### config.mk
export PLATFORM = asap7
export DESIGN_NAME = fetch_stage
export DESIGN_NICKNAME = d
export VERILOG_FILES = /design/src/rtl/core_pkg.sv /design/src/rtl/if_id_reg.sv /design/src/rtl/fetch_stage.sv
export SDC_FILE = /design/constraint.sdc
export NUM_CORES = 1
export LEC_CHECK = 0
export BUFFER_PORTS_ARGS = -buffer_cell BUFx2_ASAP7_75t_R
export CAP_MARGIN = 20
export CORE_AREA = 1 1 14.6 24.9
export CORNER = BC
export CTS_CLUSTER_DIAMETER = 10
export DETAILED_ROUTE_END_ITERATION = 10
export DIE_AREA = 0 0 15.6 25.9
export HOLD_SLACK_MARGIN = 10.0
export MAX_ROUTING_LAYER = M5
export PLACE_DENSITY_LB_ADDON = 0.15
export SLEW_MARGIN = 20
export SYNTH_ARGS = -nofsm -noshare
export SYNTH_HDL_FRONTEND = slang
export SYNTH_SLANG_ARGS = --single-unit
### constraint.sdc
# times in ps, capacitances in fF
create_clock -name clk_i -period 1120 [get_ports clk_i]
set_input_delay 224 -clock clk_i [delete_from_list [all_inputs] [get_ports clk_i]]
set_output_delay 224 -clock clk_i [all_outputs]
set_load 2 [all_outputs]
### src/rtl/core_pkg.sv
// Shared constants and pipeline-register payload types for the 5-stage core.
package core_pkg;

    localparam int unsigned XLEN       = 32;
    localparam int unsigned INSTR_W    = 32;
    localparam int unsigned RS1_LSB    = 15;
    localparam int unsigned RS2_LSB    = 20;
    localparam int unsigned REG_ADDR_W = 5;

    // addi x0, x0, 0
    localparam logic [INSTR_W-1:0] INSTR_NOP = 32'h0000_0013;

    typedef struct packed {
        logic                valid;
        logic [INSTR_W-1:0]  instr;
        logic [XLEN-1:0]     pc;
    } if_id_t;

    // Empty pipeline slot: not valid, NOP opcode, zero address
    localparam if_id_t IF_ID_BUBBLE = '{valid: 1'b0, instr: INSTR_NOP, pc: '0};

endpackage

### src/rtl/if_id_reg.sv
// IF/ID pipeline register with hold and bubble-injecting flush (flush beats hold).
module if_id_reg
    import core_pkg::*;
(
    input  logic   clk_i,
    input  logic   rst_i,
    input  logic   hold_i,
    input  logic   flush_i,
    input  if_id_t d_i,
    output if_id_t q_o
);

    // Flush inserts a bubble, hold keeps the current slot, otherwise load
    always_ff @(posedge clk_i or posedge rst_i) begin
        if (rst_i) begin
            q_o <= IF_ID_BUBBLE;
        end else if (flush_i) begin
            q_o <= IF_ID_BUBBLE;
        end else if (!hold_i) begin
            q_o <= d_i;
        end
    end

endmodule

### src/rtl/fetch_stage.sv
// Instruction fetch: owns the PC, the IF/ID register and the stall/flush counters.
module fetch_stage #(
    parameter int unsigned          XLEN     = 32,
    parameter logic [XLEN-1:0]      RESET_PC = '0,
    parameter int unsigned          CNT_W    = 32
) (
    input  logic              clk_i,
    input  logic              rst_i,
    input  logic              stall_i,
    input  logic              redirect_i,
    input  logic [XLEN-1:0]   redirect_pc_i,
    output logic [XLEN-1:0]   imem_addr_o,
    input  logic [31:0]       imem_data_i,
    output logic              decode_valid_o,
    output logic [31:0]       decode_instr_o,
    output logic [XLEN-1:0]   decode_pc_o,
    output logic [XLEN-1:0]   decode_pc_plus4_o,
    output logic [4:0]        decode_rs1_addr_o,
    output logic [4:0]        decode_rs2_addr_o,
    output logic [CNT_W-1:0]  stall_cnt_o,
    output logic [CNT_W-1:0]  flush_cnt_o
);

    import core_pkg::*;

    localparam logic [XLEN-1:0]  PC_STEP   = XLEN'(4);
    localparam logic [XLEN-1:0]  ALIGN_MSK = ~XLEN'(3);
    localparam logic [CNT_W-1:0] CNT_MAX   = '1;

    logic [XLEN-1:0]  pc_q;
    logic [XLEN-1:0]  pc_d;
    logic [CNT_W-1:0] stall_cnt_q;
    logic [CNT_W-1:0] flush_cnt_q;
    if_id_t           if_id_d;
    if_id_t           if_id_q;

    // Next PC: redirect (word-aligned) beats stall, otherwise sequential (wraps)
    always_comb begin
        pc_d = pc_q;
        if (redirect_i) begin
            pc_d = redirect_pc_i & ALIGN_MSK;
        end else if (!stall_i) begin
            pc_d = pc_q + PC_STEP;
        end
    end

    // Program counter
    always_ff @(posedge clk_i or posedge rst_i) begin
        if (rst_i) begin
            pc_q <= RESET_PC;
        end else begin
            pc_q <= pc_d;
        end
    end

    // Candidate IF/ID contents: the word fetched this cycle at pc_q
    always_comb begin
        if_id_d       = IF_ID_BUBBLE;
        if_id_d.valid = 1'b1;
        if_id_d.instr = imem_data_i;
        if_id_d.pc    = pc_q;
    end

    if_id_reg u_if_id (
        .clk_i   (clk_i),
        .rst_i   (rst_i),
        .hold_i  (stall_i),
        .flush_i (redirect_i),
        .d_i     (if_id_d),
        .q_o     (if_id_q)
    );

    // Saturating counters: redirects taken, and stall cycles that held a real instruction
    always_ff @(posedge clk_i or posedge rst_i) begin
        if (rst_i) begin
            stall_cnt_q <= '0;
            flush_cnt_q <= '0;
        end else if (redirect_i) begin
            if (flush_cnt_q != CNT_MAX) begin
                flush_cnt_q <= flush_cnt_q + CNT_W'(1);
            end
        end else if (stall_i && if_id_q.valid) begin
            if (stall_cnt_q != CNT_MAX) begin
                stall_cnt_q <= stall_cnt_q + CNT_W'(1);
            end
        end
    end

    // Bubbles report x0 sources so they never look like a hazard
    always_comb begin
        decode_rs1_addr_o = '0;
        decode_rs2_addr_o = '0;
        if (if_id_q.valid) begin
            decode_rs1_addr_o = if_id_q.instr[RS1_LSB +: REG_ADDR_W];
            decode_rs2_addr_o = if_id_q.instr[RS2_LSB +: REG_ADDR_W];
        end
    end

    assign imem_addr_o       = pc_q;
    assign decode_valid_o    = if_id_q.valid;
    assign decode_instr_o    = if_id_q.instr;
    assign decode_pc_o       = if_id_q.pc;
    assign decode_pc_plus4_o = if_id_q.pc + PC_STEP;
    assign stall_cnt_o       = stall_cnt_q;
    assign flush_cnt_o       = flush_cnt_q;

endmodule

==> metrics.txt <==
Nets=1397; width of the die=around 16 um; Clock Latency Late Sink=61 ps; Avg Cell Area, Syn=0.140 um2; CP Data Arrival Time=605 ps; Worst-path clk slew=approximately 11 ps; min-delay worst type=flop to flop; layout cell share with drive strength beyond 1=0.405; Syn Inst Count=~900; crit share post-route=0.504; Crit. End Element=flop; drt via density=6.37; Clock Skew=approximately 6 ps; Yosys top cell by area=DFFASRHQNx1; Max Cap Viol=0; wire per inst=around 2 um; reg2reg start=stall_cnt_o[16]; Final Hold Fails=0; vias in the first global route=8973; Worst Path Required=1161 ps; cell with the most instances after synthesis=INVx1; cts hold-fix bufs=0; status=finished, final reports clean; Worst Hold Depth=1; Ys Warns=1; die height=~26 um; clk sink count=around 160; largest fanout on the critical path=66; # DRC=0; antenna cells=0; Num CTS Buffers=17; post-synthesis cell type count=32; hold_sp=flush_cnt_o[31]; Seq cells post-synth=158; Vias=9668; Post-CTS Setup Inserts=0; Critical Path Max Stage Delay=73 ps; crit path from=redirect_i; core area=about 320 um2; IO Pins=271; Pre-antenna DRT Iters=5; leakage=86.5 nW; asr flop ratio synth=1.00; Power Dens Cells=3970 nW/um2; full die area=~400 um2; critical path's slowest cell=INVx2; number of port buffers=between 200 and 300; Layout Utilization=0.515; routability cong.=0.584; GRT Overall Usage=0.121; Peak Freq=~1800 MHz; first-pass GRT wire length=between 4000 and 5000 um; number of DRC markers in iteration 0=about 200; max_slew headroom=0.165; FF-to-FF path depth=5; Total Neg Setup Slack=0 ps; root buf cell=BUFx8; WP depth=7; sequential area share after synthesis=0.461; Worst Tran Pin Value=267 ps; htree depth=4; CP Launch Type=input pin; Post-DRT Antenna Nets=0; Top Family by Delay on Critical Path=buffers and inverters; Tmin final=about 560 ps; grt ovf=0; Final Power=between 0.6 and 0.7 mW; top area cells in the synthesized netlist=DFFASRHQNx1 (46%), XNOR2x2 (9.7%), AND2x2 (6.1%); pin count of the biggest net entering global routing=90; top_reg_cell synth=DFFASRHQNx1; RSZ-0062 raised after global routing=no; post-DP HPWL=about 2300 um; Area Overhead vs Synth=27.6%; CTS tree=done; crit path cell chain=BUFx2 -> INVx2 -> BUFx3 -> AND5x1 -> AND4x1 -> AND3x1 -> XNOR2x2; CP Class=input pin to flop; Buf/Inv on CP=3; fill count=1791; Starting Density=0.404; synthesized cell area=130 um2; Pins Over Slew Limit=0; Max VDD drop=around 2 mV; top-area cell type share of the netlist area=0.461; Final Setup Violations=0; Synth top cells by count=INVx1 (165), DFFASRHQNx1 (158), AND2x2 (90); Rows=88; CTS resizes=0; drt total wl=3120 um; Max Root-Sink Buffers=2; tightest hold margin=39.7 ps
==> flip-flops by register name, summed over array words and instances (netlist names) <==
| signal | flops |
|---|---|
| u_if_id.q_o | 64 |
| stall_cnt_o | 32 |
| flush_cnt_o | 32 |
| imem_addr_o | 30 |
==> cells by family after synthesis <==
| group | count (synthesis) | share of synthesized area |
|---|---|---|
| simple gates | 336 | 0.239 |
| other cells | 2 | 0.000673 |
| xor+xnor | 86 | 0.107 |
| buf+inv | 210 | 0.0813 |
| flops | 158 | 0.461 |
| compound gates | 134 | 0.111 |
==> per-stage QoR <==
step	instances	setup slack (ps)	area (um2)
3_3_place_gp	1485	522	159
2_1_floorplan	1084	484	137
4_1_cts	1517	556	166
3_5_place_dp	1485	519	159
6_report	1518	556	166
5_1_grt	1518	547	166
==> routing by layer <==
| metal | global-route usage | routed length (um) | vias to the layer above | part of all wire |
|---|---|---|---|---|
| M1 | - | - | 3641 | - |
| M2 | 0.188 | 1110 | 5323 | 0.36 |
| M3 | 0.194 | 1570 | 565 | 0.50 |
| M4 | 0.0359 | 289 | 139 | 0.093 |
| M5 | 0.0356 | 150 | 0 | 0.048 |
| M6 | - | 0 | 0 | 0 |
| M7 | - | 0 | - | 0 |
==> cell usage in the layout, fill, tap and decap left out, drive strengths merged, types with 29 or more instances in the layout <==
master / Yosys / final
BUF: 45 / 292
INV: 165 / 176
DFFASRHQN: 158 / 158
TIEHI: 1 / 158
AND2: 90 / 90
XNOR2: 84 / 84
AO21: 59 / 59
OR3: 56 / 56
OR4: 44 / 44
NAND2: 36 / 36
OA211: 29 / 29
NOR2: 29 / 29
==> worst paths after layout <==
path	end	slack, ps
max	stall_cnt_o[11]	556
min	flush_cnt_o[31]	40
max reg2reg	stall_cnt_o[1]	833
min reg2reg	flush_cnt_o[31]	40
max in group asynchronous	u_if_id.q_o[36]	768
min in group asynchronous	stall_cnt_o[23]	177
==> power by group <==
| group | internal (mW) | switching, mW | total, mW | leakage [nW] |
|---|---|---|---|---|
| Sequential | 0.199 | 0.0324 | 0.232 | 18.0 |
| Combinational | 0.0864 | 0.0815 | 0.168 | 61.7 |
| Clock | 0.159 | 0.0997 | 0.259 | 6.76 |
| Total | 0.445 | 0.214 | 0.659 | 86.5 |
==> cell type report <==
cell class	instances	area (um2)	area share
clock buffer	21	6.02	0.0363
timing repair buffer	271	20.1	0.121
clock inverter	11	0.977	0.00589
tap	176	5.13	0.0309
tie	160	7.00	0.0422
sequential	158	59.9	0.361
inverter	165	7.26	0.0438
multi-input combinational	556	59.5	0.359
Note: power is estimated with default switching activity, not from simulation.
